==> src/rtl/riscv_pkg.sv <==
// Base RISC-V ISA parameters shared across the core.
package riscv_pkg;

  localparam int MXLEN = 32;

endpackage

==> src/rtl/riscv_privileged_pkg.sv <==
// Privileged-architecture types: CSR addressing, the CSR command bus and Zicsr decode.
package riscv_privileged_pkg;

  typedef logic [11:0] csr_address_t;

  typedef enum logic [1:0] {
    NONE           = 2'd0,
    READ_ONLY      = 2'd1,
    WRITE_ONLY     = 2'd2,
    WRITE_AND_READ = 2'd3
  } csr_command_t;

  typedef enum logic [2:0] {
    CSRRW  = 3'b001,
    CSRRS  = 3'b010,
    CSRRC  = 3'b011,
    CSRRWI = 3'b101,
    CSRRSI = 3'b110,
    CSRRCI = 3'b111
  } csr_funct3_t;

  typedef enum logic [1:0] {
    IDLE   = 2'd0,
    ACCESS = 2'd1,
    WRITE  = 2'd2,
    RESP   = 2'd3
  } csr_access_state_t;

endpackage

==> src/rtl/csr_access_unit.sv <==
// Zicsr executor: turns one CSR instruction into at most one read and one write on the
// exception_handler CSR bus and returns the old CSR value (or an illegal flag) to the core.
module csr_access_unit
  import riscv_pkg::*;
  import riscv_privileged_pkg::*;
(
  input  logic             clock_i,
  input  logic             reset_ni,
  input  logic             req_valid_i,
  output logic             req_ready_o,
  input  logic [2:0]       req_funct3_i,
  input  csr_address_t     req_csr_address_i,
  input  logic [MXLEN-1:0] req_rs1_value_i,
  input  logic [4:0]       req_rs1_index_i,
  input  logic [4:0]       req_rd_index_i,
  output csr_address_t     csr_address_o,
  output csr_command_t     csr_command_o,
  output logic [MXLEN-1:0] csr_write_data_o,
  input  logic [MXLEN-1:0] csr_read_data_i,
  input  logic             csr_read_data_valid_i,
  output logic             rsp_valid_o,
  input  logic             rsp_ready_i,
  output logic [4:0]       rsp_rd_index_o,
  output logic [MXLEN-1:0] rsp_rd_data_o,
  output logic             rsp_illegal_o
);

  csr_access_state_t state_q;
  logic [1:0]        funct3_q;
  logic [MXLEN-1:0]  operand_q;
  logic              write_int_q;
  logic              pre_illegal_q;

  // Request decode, evaluated on the incoming fields so ACCESS can drive a registered command.
  logic [MXLEN-1:0] operand_d;
  logic             is_rw_d;
  logic             write_int_d;
  logic             illegal_d;
  csr_command_t     cmd_d;

  assign operand_d   = req_funct3_i[2] ? {{(MXLEN-5){1'b0}}, req_rs1_index_i} : req_rs1_value_i;
  assign is_rw_d     = (req_funct3_i[1:0] == 2'b01);
  assign write_int_d = is_rw_d || (req_rs1_index_i != 5'd0);
  assign illegal_d   = (req_funct3_i[1:0] == 2'b00) ||
                       (write_int_d && (req_csr_address_i[11:10] == 2'b11));

  always_comb begin
    cmd_d = READ_ONLY;
    if (illegal_d)    cmd_d = NONE;
    else if (is_rw_d) cmd_d = (req_rd_index_i != 5'd0) ? WRITE_AND_READ : WRITE_ONLY;
  end

  logic [MXLEN-1:0] set_clr_data;
  logic [MXLEN-1:0] rd_value;
  assign set_clr_data = funct3_q[0] ? (csr_read_data_i & ~operand_q)
                                    : (csr_read_data_i | operand_q);
  assign rd_value     = (rsp_rd_index_o != 5'd0) ? csr_read_data_i : '0;

  always_ff @(posedge clock_i or negedge reset_ni) begin
    if (!reset_ni) begin
      state_q          <= IDLE;
      funct3_q         <= '0;
      operand_q        <= '0;
      write_int_q      <= 1'b0;
      pre_illegal_q    <= 1'b0;
      req_ready_o      <= 1'b1;
      csr_address_o    <= '0;
      csr_command_o    <= NONE;
      csr_write_data_o <= '0;
      rsp_valid_o      <= 1'b0;
      rsp_rd_index_o   <= '0;
      rsp_rd_data_o    <= '0;
      rsp_illegal_o    <= 1'b0;
    end else begin
      case (state_q)
        IDLE: begin
          if (req_valid_i) begin
            state_q          <= ACCESS;
            req_ready_o      <= 1'b0;
            funct3_q         <= req_funct3_i[1:0];
            operand_q        <= operand_d;
            write_int_q      <= write_int_d;
            pre_illegal_q    <= illegal_d;
            csr_address_o    <= req_csr_address_i;
            rsp_rd_index_o   <= req_rd_index_i;
            rsp_illegal_o    <= 1'b0;
            rsp_rd_data_o    <= '0;
            csr_command_o    <= cmd_d;
            csr_write_data_o <= (is_rw_d && !illegal_d) ? operand_d : '0;
          end
        end
        ACCESS: begin
          csr_command_o    <= NONE;
          csr_write_data_o <= '0;
          if (pre_illegal_q || !csr_read_data_valid_i) begin
            state_q       <= RESP;
            rsp_valid_o   <= 1'b1;
            rsp_illegal_o <= 1'b1;
            rsp_rd_data_o <= '0;
          end else if (funct3_q[1] && write_int_q) begin
            // Set/clear: the modify-write uses the value read at this very edge.
            state_q          <= WRITE;
            rsp_rd_data_o    <= rd_value;
            csr_command_o    <= WRITE_ONLY;
            csr_write_data_o <= set_clr_data;
          end else begin
            state_q       <= RESP;
            rsp_valid_o   <= 1'b1;
            rsp_rd_data_o <= rd_value;
          end
        end
        WRITE: begin
          state_q          <= RESP;
          rsp_valid_o      <= 1'b1;
          csr_command_o    <= NONE;
          csr_write_data_o <= '0;
        end
        RESP: begin
          if (rsp_ready_i) begin
            state_q     <= IDLE;
            rsp_valid_o <= 1'b0;
            req_ready_o <= 1'b1;
          end
        end
        default: state_q <= IDLE;
      endcase
    end
  end

endmodule

==> config.mk <==
export PLATFORM = ihp-sg13g2
export DESIGN_NAME = csr_access_unit
export DESIGN_NICKNAME = d
export VERILOG_FILES = /design/src/rtl/riscv_pkg.sv /design/src/rtl/riscv_privileged_pkg.sv /design/src/rtl/csr_access_unit.sv
export SDC_FILE = /design/constraint.sdc
export NUM_CORES = 1
export LEC_CHECK = 0
export ABC_AREA = 1
export BUFFER_PORTS_ARGS = -buffer_cell sg13g2_buf_4
export CELL_PAD_IN_SITES_DETAIL_PLACEMENT = 1
export CELL_PAD_IN_SITES_GLOBAL_PLACEMENT = 1
export CORE_MARGIN = 20
export CORE_UTILIZATION = 35
export DETAILED_ROUTE_END_ITERATION = 8
export GPL_TIMING_DRIVEN = 1
export PLACE_DENSITY_LB_ADDON = 0.1
export SETUP_SLACK_MARGIN = 0.4
export SYNTH_ARGS = -nofsm -noshare
export SYNTH_HDL_FRONTEND = slang
export SYNTH_SLANG_ARGS = --single-unit
==> constraint.sdc <==
create_clock -name clock_i -period 1.1 [get_ports clock_i]
set_input_delay 0.165 -clock clock_i [delete_from_list [all_inputs] [get_ports clock_i]]
set_output_delay 0.165 -clock clock_i [all_outputs]
set_load 0.02 [all_outputs]
==> results by group, run 1 <==
Placed design
  • Placed insts: 936
  • Pre-CTS setup slack: -0.0658 ns
  • IO buf count: 179
  • Placed Area: 14200 µm²
  • Routability cong.: 0.544
  • DP Wirelength: 24500 µm

Synth
  • Primary FF master, synth: dfrbpq_1
  • Synth top area share: 54.5%
  • Main area contributors after synthesis: dfrbpq_1 55%, nor2_1 10%, a21oi_1 7.7%, nand2_1 5.7%, o21ai_1 3.8%
  • Count leader, synth: nor2_1
  • Area of the mapped netlist: 11100 µm²
  • #FFs+latches synth: 124
  • Syn Inst Count: 708
  • Library cells used by synthesis: 21
  • Syn avg cell area: 15.7 µm²
  • Sequential-to-total area share from yosys stat: 54.5%
  • Synth top cells by count: 160 x nor2_1, 124 x dfrbpq_1, 95 x a21oi_1
  • Syn_nets: 802
  • Post-synth top area cell: dfrbpq_1
  • Warnings, synthesis: 1

Floorplan
  • IO Count: 180
  • Die ar.: 47700 µm²
  • Chip Width: 218 µm
  • Std cell rows: 46
  • Die Span Y: 218 µm
  • Initial Util: 36.0%
  • Tapcells: 0
  • Core Area: 31000 µm²

Worst setup path
  • CP max FO: 6
  • Crit path top cell by count: nor2_1
  • CP endpoint kind: flip-flop
  • Crit-path slowest cell: dfrbpq_2
  • Worst path max stage delay: 0.21 ns
  • Crit-path cells: nand2_1 -> nor2b_1 -> nand3_1 -> buf_8 -> buf_1 -> buf_2 -> nor2_1 -> nor2_1 -> a21oi_1
  • Crit Path Class: flip-flop to flip-flop
  • Crit path arrival time: 1.39 ns
  • CP top delay family: simple AND/OR/NAND/NOR gates
  • Startpoint types: flip-flop
  • CP bufs+invs: 3
  • CP Data Required Time: 1.34 ns

Min path
  • Hold crit path type: primary input to flip-flop

STA
  • Worst slew margin: 90.2%
  • Final Hold Viols: 0
  • Min Clock Period, post-route: 1.16 ns
  • Final Cycle Share: 105%
  • Pins over their fanout limit: 1
  • RSZ-0062 raised after global routing: true
  • Clk_skew: 0.00838 ns
  • Worst setup margin: -0.0560 ns
  • Peak Freq: 0.865 GHz
  • Worst slew pin tran: 0.245 ns
  • Max Slew Vio Count: 0
  • Final setup fails: 8

Power and ir drop
  • Pwr dens: 1270 nW/µm²
  • Reg power frac: 36.8%
  • Gate power share: 39.4%
  • Pleak: 800 nW
  • Net switching power: 7.07 mW
  • Clock power share: 23.8%
  • Cell Int Power: 18.7 mW
  • Max IR drop VDD: 15500 µV
  • Net Sw Frac: 27.4%

Drt
  • Routed wire length: 38400 µm
  • DR WL/cell: 32.8 µm
  • # DRC: 0
  • Vias per cell: 5.67
  • DR iter-0 viols: 300
  • Total vias in the final route: 6641
  • First-pass DRT Iterations: 4
  • Post-route antenna net violation count: 0

Run
  • Max Cap Viol: 0

Global routing
  • GRT Total Usage: 10.0%
  • First-pass GRT wire length: 54000 µm
  • Total congestion overflow: 0
  • Vias in the first global route: 7021
  • Largest net degree at the start of global routing: 17
  • Initial antenna violation count: 0

Final layout
  • Fin nets: 1263
  • Inserted Diodes: 0
  • Share of layout cells above drive strength 1: 45.4%
  • Post-route cell area: 20400 µm²
  • Area occupied by multi-input gates: 4580 µm²
  • Fill cells: 1814
  • Finished Layout Cells: 1172
  • Layout area overhead: 82.9%
  • FF+latch area: 6230 µm²

CTS
  • H-tree Lvls: 5
  • CTS tree: built
  • Post-CTS Hold Buffers: 51
  • CTS sink cnt: 124
  • Clock Pin Slew Worst Setup and Hold Paths: 0.03 ns
  • Clock latency at the later pin of the worst-skew pair: 0.37 ns
  • CTS Buf Count: 49
  • Root buffer cell: buf_8
  • Bufs on Longest Clock Path: 3

Status
  • Failing checks: fanout limit, setup timing
  • Status: finished with violations
-- area by class of cell --
type / count / share of cell area (%)
Clock inverter: 4 / 0.107
Clock buffer: 50 / 7.42
Inverter: 52 / 1.72
Multi-Input combinational cell: 485 / 22.5
Sequential cell: 124 / 30.6
Timing Repair Buffer: 457 / 37.7
-- sequential cells by signal, indices dropped and copies added (netlist names) --
register and count:
csr_address_o 12, csr_command_o 2, csr_write_data_o 32, funct3_q 2, operand_q 32, pre_illegal_q 1
req_ready_o 1, rsp_illegal_o 1, rsp_rd_data_o 32, rsp_rd_index_o 5, rsp_valid_o 1, state_q 2
write_int_q 1
-- worst min-delay path: stages --
cell and delay, ns:
buf_4 0.07, nand2b_1 0.10, o21ai_1 0.05
-- what timing repair did --
item / 4_1_cts / 5_1_grt
resized for setup: 354 / 77
pin swaps: 32 / 26
hold endpoints to repair: 51 / 1
setup buffers: 87 / 44
setup endpoints to repair: 210 / 210
-- worst paths after layout --
| kind | startpoint | to | slack, ns | depth (start not counted) |
|---|---|---|---|---|
| max | state_q[0] | csr_write_data_o[1] | -0.06 | 9 |
| min in group asynchronous | reset_ni | rsp_rd_data_o[12] | 0.12 | 2 |
| min reg2reg | rsp_rd_data_o[12] | rsp_rd_data_o[12] | 0.30 | 2 |
| max reg2reg | state_q[0] | csr_write_data_o[1] | -0.06 | 9 |
| max in group asynchronous | reset_ni | operand_q[11] | 0.65 | 3 |
| min | rsp_ready_i | state_q[0] | 0.05 | 3 |
-- layer usage --
layer / global-route usage [%] / routed length (µm) / part of all wire (%)
Metal4: 0.194 / 1050 / 2.7
Metal5: 0 / 32 / 0.083
Metal2: 27.0 / 22300 / 58
Metal3: 14.4 / 15000 / 39
-- cells by family (layout without fill, tap and decap cells) --
group	count (synthesis)	count (layout)	synth area share, %
AND/OR/NAND/NOR	321	321	22.2
AO/OA/AOI/OAI	145	145	11.9
flip-flops	124	124	54.5
buffers and inverters	99	563	8.31
multiplexers	19	19	3.09
-- power by group through the flow --
stage,Sequential (mW),Combinational [mW],Clock (mW)
floorplan,9.49,3.05,0
global placement,9.11,5.91,0
detailed placement,9.14,6.11,0
CTS,9.44,9.12,6.14
global route,9.60,10.8,6.44
finish,9.49,10.2,6.14
-- layout by cell type, fill, tap and decap left out, types with 27 or more instances in the layout --
master         count
a21oi_2           27
a21oi_1           69
nand3_1           35
nand2_2           48
nand2_1           40
nor2b_1           29
nor2_2            36
dlygate4sd3_1     51
o21ai_1           47
buf_8            163
buf_16            43
inv_1             48
dfrbpq_1          37
dfrbpq_2          87
nor2_1           126
buf_1            131
buf_4             97
-- per-stage QoR --
step                setup TNS [ns]  util, %  total power, mW  hold WS (ns)
floorplan                        0        -             12.5         0.262
global placement            -0.405     45.8             15.0         0.282
detailed placement           -1.31     45.8             15.2         0.287
CTS                              0     62.9             24.7       0.00696
global route                 -2.18     65.8             26.9        0.0353
finish                      -0.206     65.8             25.8        0.0517
(Power assumes the default switching activity.)
==> run 2, diff against run 1 <==
Settings changed: REMOVE_ABC_BUFFERS set to 1.
==> results by group, run 2 (synthesis gave the netlist of run 1 again) <==
Power and ir drop
  • Net switching power: 6.98 mW
  • Max IR drop VDD: 21500 µV
  • Pwr dens: 1250 nW/µm²
  • Reg power frac: 36.5%
  • Total power draw: 25.8 mW
  • Net Sw Frac: 27.0%
  • Cell Int Power: 18.9 mW
  • Clock power share: 23.6%
  • Pleak: 791 nW
  • Gate power share: 39.9%

Global routing
  • GRT Total Usage: 9.64%
  • Initial antenna violation count: 0
  • Largest net degree at the start of global routing: 17
  • First-pass GRT wire length: 52200 µm
  • Vias in the first global route: 6933
  • Total congestion overflow: 0

Drt
  • Total vias in the final route: 6656
  • DR iter-0 viols: 299
  • # DRC: 0
  • Vias per cell: 5.67
  • DR WL/cell: 31.8 µm
  • Routed wire length: 37300 µm
  • First-pass DRT Iterations: 4
  • Post-route antenna net violation count: 0

STA
  • Final Cycle Share: 104%
  • Min Hold Slack: 0.0317 ns
  • Max Slew Vio Count: 0
  • Pins over their fanout limit: 1
  • Clk_skew: 0.00544 ns
  • Worst slew pin tran: 0.256 ns
  • Setup TNS: -0.166 ns
  • Final setup fails: 12
  • Worst slew margin: 89.8%
  • RSZ-0062 raised after global routing: true
  • Worst setup margin: -0.0405 ns
  • Final Hold Viols: 0
  • Min Clock Period, post-route: 1.14 ns
  • Peak Freq: 0.877 GHz

Floorplan
  • Die Span Y: 218 µm
  • Die ar.: 47700 µm²
  • Chip Width: 218 µm
  • IO Count: 180
  • Core Area: 31000 µm²
  • Tapcells: 0
  • Std cell rows: 46
  • Initial Util: 36.0%

CTS
  • CTS sink cnt: 124
  • H-tree Lvls: 5
  • CTS Buf Count: 49
  • Root buffer cell: buf_8
  • Clock latency at the later pin of the worst-skew pair: 0.37 ns
  • CTS tree: built
  • Bufs on Longest Clock Path: 3
  • Clock Pin Slew Worst Setup and Hold Paths: 0.03 ns

Worst setup path
  • CP top delay family: buffers and inverters
  • Crit-path slowest cell: dfrbpq_2
  • Crit Path Class: flip-flop to flip-flop
  • Crit path top cell by count: buf_8
  • Worst R2R End: csr_write_data_o[10]
  • Startpoint types: flip-flop
  • Worst path max stage delay: 0.22 ns
  • CP max FO: 4
  • CP endpoint kind: flip-flop
  • FF-to-FF setup slack: -0.04 ns
  • Crit-path cells: nand2_1 -> buf_1 -> a21oi_2 -> buf_8 -> buf_8 -> nand3_1 -> a21oi_1
  • CP Data Required Time: 1.34 ns
  • Crit path arrival time: 1.38 ns
  • FF-to-FF path depth: 7
  • R2R Path Start: state_q[0]
  • CP bufs+invs: 3

Final layout
  • Post-route cell area: 20700 µm²
  • Inserted Diodes: 0
  • Most frequent cells in the layout: 168 x buf_8, 128 x nor2_1, 127 x buf_1
  • Most common cell after layout, fill and taps aside: buf_8
  • Fill cells: 1783
  • Layout area overhead: 85.8%
  • Fin nets: 1266
  • Final core utilization: 66.8%
  • FF+latch area: 6230 µm²
  • Area occupied by multi-input gates: 4580 µm²
  • Top Registers: csr_write_data_o: 32 flops, operand_q: 32 flops, rsp_rd_data_o: 32 flops
  • Finished Layout Cells: 1174
  • Share of layout cells above drive strength 1: 45.7%

Placed design
  • Pre-CTS setup slack: -0.0754 ns
  • Placed insts: 944
  • Placed Area: 14300 µm²
  • IO buf count: 179
  • Routability cong.: 0.555
  • DP Wirelength: 24700 µm

Status
  • Status: finished with violations
  • Failing checks: fanout limit, setup timing

Min path
  • Hold crit path type: primary input to async pin

Run
  • Max Cap Viol: 0
## run 2: changes by cell type in the layout (fill, tap and decap cells not counted), moves of 3 or more
| cell | previous run | this run |
|---|---|---|
| buf_8 | 163 | 168 |
| buf_16 | 43 | 48 |
| buf_1 | 131 | 127 |
| nand2_1 | 40 | 43 |
| buf_2 | 22 | 16 |
| nand2_2 | 48 | 45 |
## run 2: area by class of cell
type                            count  area share, %
Clock buffer                       49           7.27
Clock inverter                      4          0.105
Inverter                           52           1.86
Multi-Input combinational cell    485           22.1
Sequential cell                   124           30.1
Timing Repair Buffer              460           38.5
## run 2: power groups by stage
stage               clock network [mW]  registers, mW  logic, mW
CTS                               6.11           9.37       8.59
finish                            6.10           9.43       10.3
global route                      6.37           9.55       11.0
global placement                     0           9.07       6.13
detailed placement                   0           9.11       6.32
floorplan                            0           9.54       2.47
## run 2: routing by layer
layer   track usage, %  part of all wire, %  wire length [µm]  up-vias
Metal4           0.203                  2.8              1040        0
Metal2            25.2                   57             21400     3177
Metal3            14.4                   40             14900      150
Metal5               0                    0                 0        -
Metal1               -                    -                 -     3329
## run 2: what timing repair did
| action | in CTS | in global routing |
|---|---|---|
| endpoints found under the setup margin | 210 | 210 |
| hold endpoints to repair | 51 | 0 |
| hold buffers | 51 | 0 |
| setup buffers | 69 | 57 |
| gates resized for setup | 241 | 188 |
| pin swaps | 72 | 31 |
## run 2: how the worst max path moves through the flow
stage,start,endpoint,slack (ns),depth (start not counted)
6_report,state_q[0],csr_write_data_o[10],-0.04,7
5_1_grt,state_q[0],csr_write_data_o[10],-0.10,7
4_1_cts,state_q[0],csr_write_data_o[29],0.08,8
3_5_place_dp,req_rs1_index_i[1],csr_write_data_o[15],-0.08,10
3_3_place_gp,req_funct3_i[0],csr_write_data_o[6],-0.05,10
2_1_floorplan,state_q[0],write_int_q,-1.10,4
==> run 3, diff against run 2 <==
Settings changed: CAP_MARGIN set to 10, CTS_BUF_LIST set to sg13g2_buf_4 sg13g2_buf_8, CTS_CLUSTER_SIZE set to 8.
==> results by group, run 3 (synthesis gave the netlist of run 1 again) <==
Final layout
  • Fin nets: 1196
  • Final core utilization: 61.8%
  • Layout area overhead: 71.9%
  • Inserted Diodes: 0
  • Share of layout cells above drive strength 1: 45.9%
  • Finished Layout Cells: 1104
  • Fill cells: 1862
  • Most common cell after layout, fill and taps aside: buf_8
  • Most frequent cells in the layout: 173 x buf_8, 136 x nor2_1, 119 x buf_1
  • Top Registers: csr_write_data_o: 32 flops, operand_q: 32 flops, rsp_rd_data_o: 32 flops
  • Area occupied by multi-input gates: 4510 µm²
  • FF+latch area: 6230 µm²

Worst setup path
  • Worst path max stage delay: 0.20 ns
  • Crit Path Class: flip-flop to flip-flop
  • CP endpoint kind: flip-flop
  • Crit path arrival time: 1.24 ns
  • CP max FO: 8
  • Crit-path cells: nor2_2 -> buf_8 -> inv_4 -> a21oi_2 -> buf_8 -> buf_16 -> nand3_1 -> a21oi_1
  • Startpoint types: flip-flop
  • Crit path top cell by count: buf_8
  • Crit-path slowest cell: dfrbpq_2
  • CP Data Required Time: 1.27 ns

Power and ir drop
  • Total power draw: 24.1 mW
  • Pleak: 861 nW
  • Max IR drop VDD: 23600 µV
  • Pwr dens: 1260 nW/µm²

CTS
  • Bufs on Longest Clock Path: 3
  • CTS tree: built
  • Root buffer cell: buf_8
  • Post-CTS Hold Buffers: 0
  • CTS Buf Count: 49
  • H-tree Lvls: 5
  • Clock Pin Slew Worst Setup and Hold Paths: 0.03 ns
  • CTS sink cnt: 124
  • Clock latency at the later pin of the worst-skew pair: 0.30 ns

STA
  • Pins over their fanout limit: 1
  • Worst slew margin: 89.7%
  • Final Cycle Share: 97.4%
  • Clk_skew: 0.00585 ns
  • Max Slew Vio Count: 0
  • RSZ-0062 raised after global routing: true
  • Final setup fails: 0
  • Min Clock Period, post-route: 1.07 ns
  • Final Hold Viols: 0
  • Peak Freq: 0.934 GHz
  • Worst slew pin tran: 0.258 ns

Drt
  • DR iter-0 viols: 191
  • Total vias in the final route: 6192
  • Routed wire length: 34300 µm
  • Vias per cell: 5.61
  • DR WL/cell: 31.0 µm
  • First-pass DRT Iterations: 4
  • # DRC: 0
  • Post-route antenna net violation count: 0

Floorplan
  • Chip Width: 218 µm
  • IO Count: 180
  • Std cell rows: 46
  • Die Span Y: 218 µm
  • Die ar.: 47700 µm²
  • Tapcells: 0
  • Core Area: 31000 µm²
  • Initial Util: 36.0%

Placed design
  • IO buf count: 179
  • Routability cong.: 0.555
  • Placed insts: 944
  • DP Wirelength: 24700 µm

Run
  • Max Cap Viol: 0

Status
  • Failing checks: fanout limit
  • Status: finished with violations

Global routing
  • Vias in the first global route: 6690
  • Total congestion overflow: 0
  • GRT Total Usage: 9.19%
  • First-pass GRT wire length: 49700 µm
  • Largest net degree at the start of global routing: 17
  • Initial antenna violation count: 0

Min path
  • Hold crit path type: primary input to flip-flop
run 3: cell count changes in the layout (fill, tap and decap cells not counted), moves of 3 or more:
cell,delta
dlygate4sd3_1,-51
buf_16,-15
buf_1,-8
nor2_1,+8
nor2_2,-8
buf_8,+5
a21oi_1,+3
a21oi_2,-3
nand2_1,+3
nand2_2,-3
run 3: worst paths after layout:
| kind | from | endpoint | slack [ns] | cells after the start |
|---|---|---|---|---|
| setup / recovery | state_q[1] | csr_write_data_o[15] | 0.03 | 8 |
| hold / removal | csr_read_data_i[30] | rsp_rd_data_o[30] | 0.04 | 3 |
| setup reg to reg | state_q[1] | csr_write_data_o[15] | 0.03 | 8 |
| hold reg to reg | rsp_rd_data_o[30] | rsp_rd_data_o[30] | 0.30 | 2 |
| max in group asynchronous | reset_ni | csr_address_o[3] | 0.57 | 3 |
| min in group asynchronous | reset_ni | csr_write_data_o[23] | 0.10 | 1 |
run 3: through the flow:
stage                     setup TNS [ns]  hold slack [ns]  setup slack (ns)  instance area (µm²)
after global placement            -0.866            0.278           -0.0501                14300
after detailed placement           -2.39            0.284           -0.0754                14300
after global routing              -0.123           0.0126           -0.0252                19200
after floorplan                   -82.32            0.262             -1.10                10500
final                                  0           0.0361            0.0290                19200
after CTS                              0           0.0126            0.0744                17400
run 3: layout make-up:
class                           count  share of cell area, %
Sequential cell                   124                   32.5
Clock inverter                      4                  0.114
Inverter                           52                   1.90
Timing Repair Buffer              390                   35.8
Multi-Input combinational cell    485                   23.6
Clock buffer                       49                   6.04
run 3: what timing repair did:
item,in CTS,in global routing
setup buffers,63,44
gates resized for setup,230,165
setup endpoints to repair,210,210
pin swaps,70,24
run 3: worst max-delay path: cells and delay by family, from the launching register on:
family / cells / cell delay, ns
buf+inv: 4 / 0.35
compound gates: 2 / 0.21
flops: 1 / 0.20
simple gates: 2 / 0.19
run 3: metal layers:
metal	up-vias	GRT usage (%)	routed length [µm]
Metal5	-	0	0
Metal4	0	0.0554	567
Metal3	78	14.1	14200
Metal2	2923	23.6	19500
Metal1	3191	-	-
run 3: report_power, final:
group / switching [mW] / internal [mW]
registers: 0.708 / 8.71
logic: 4.23 / 5.61
clock network: 1.57 / 3.26
total: 6.51 / 17.6
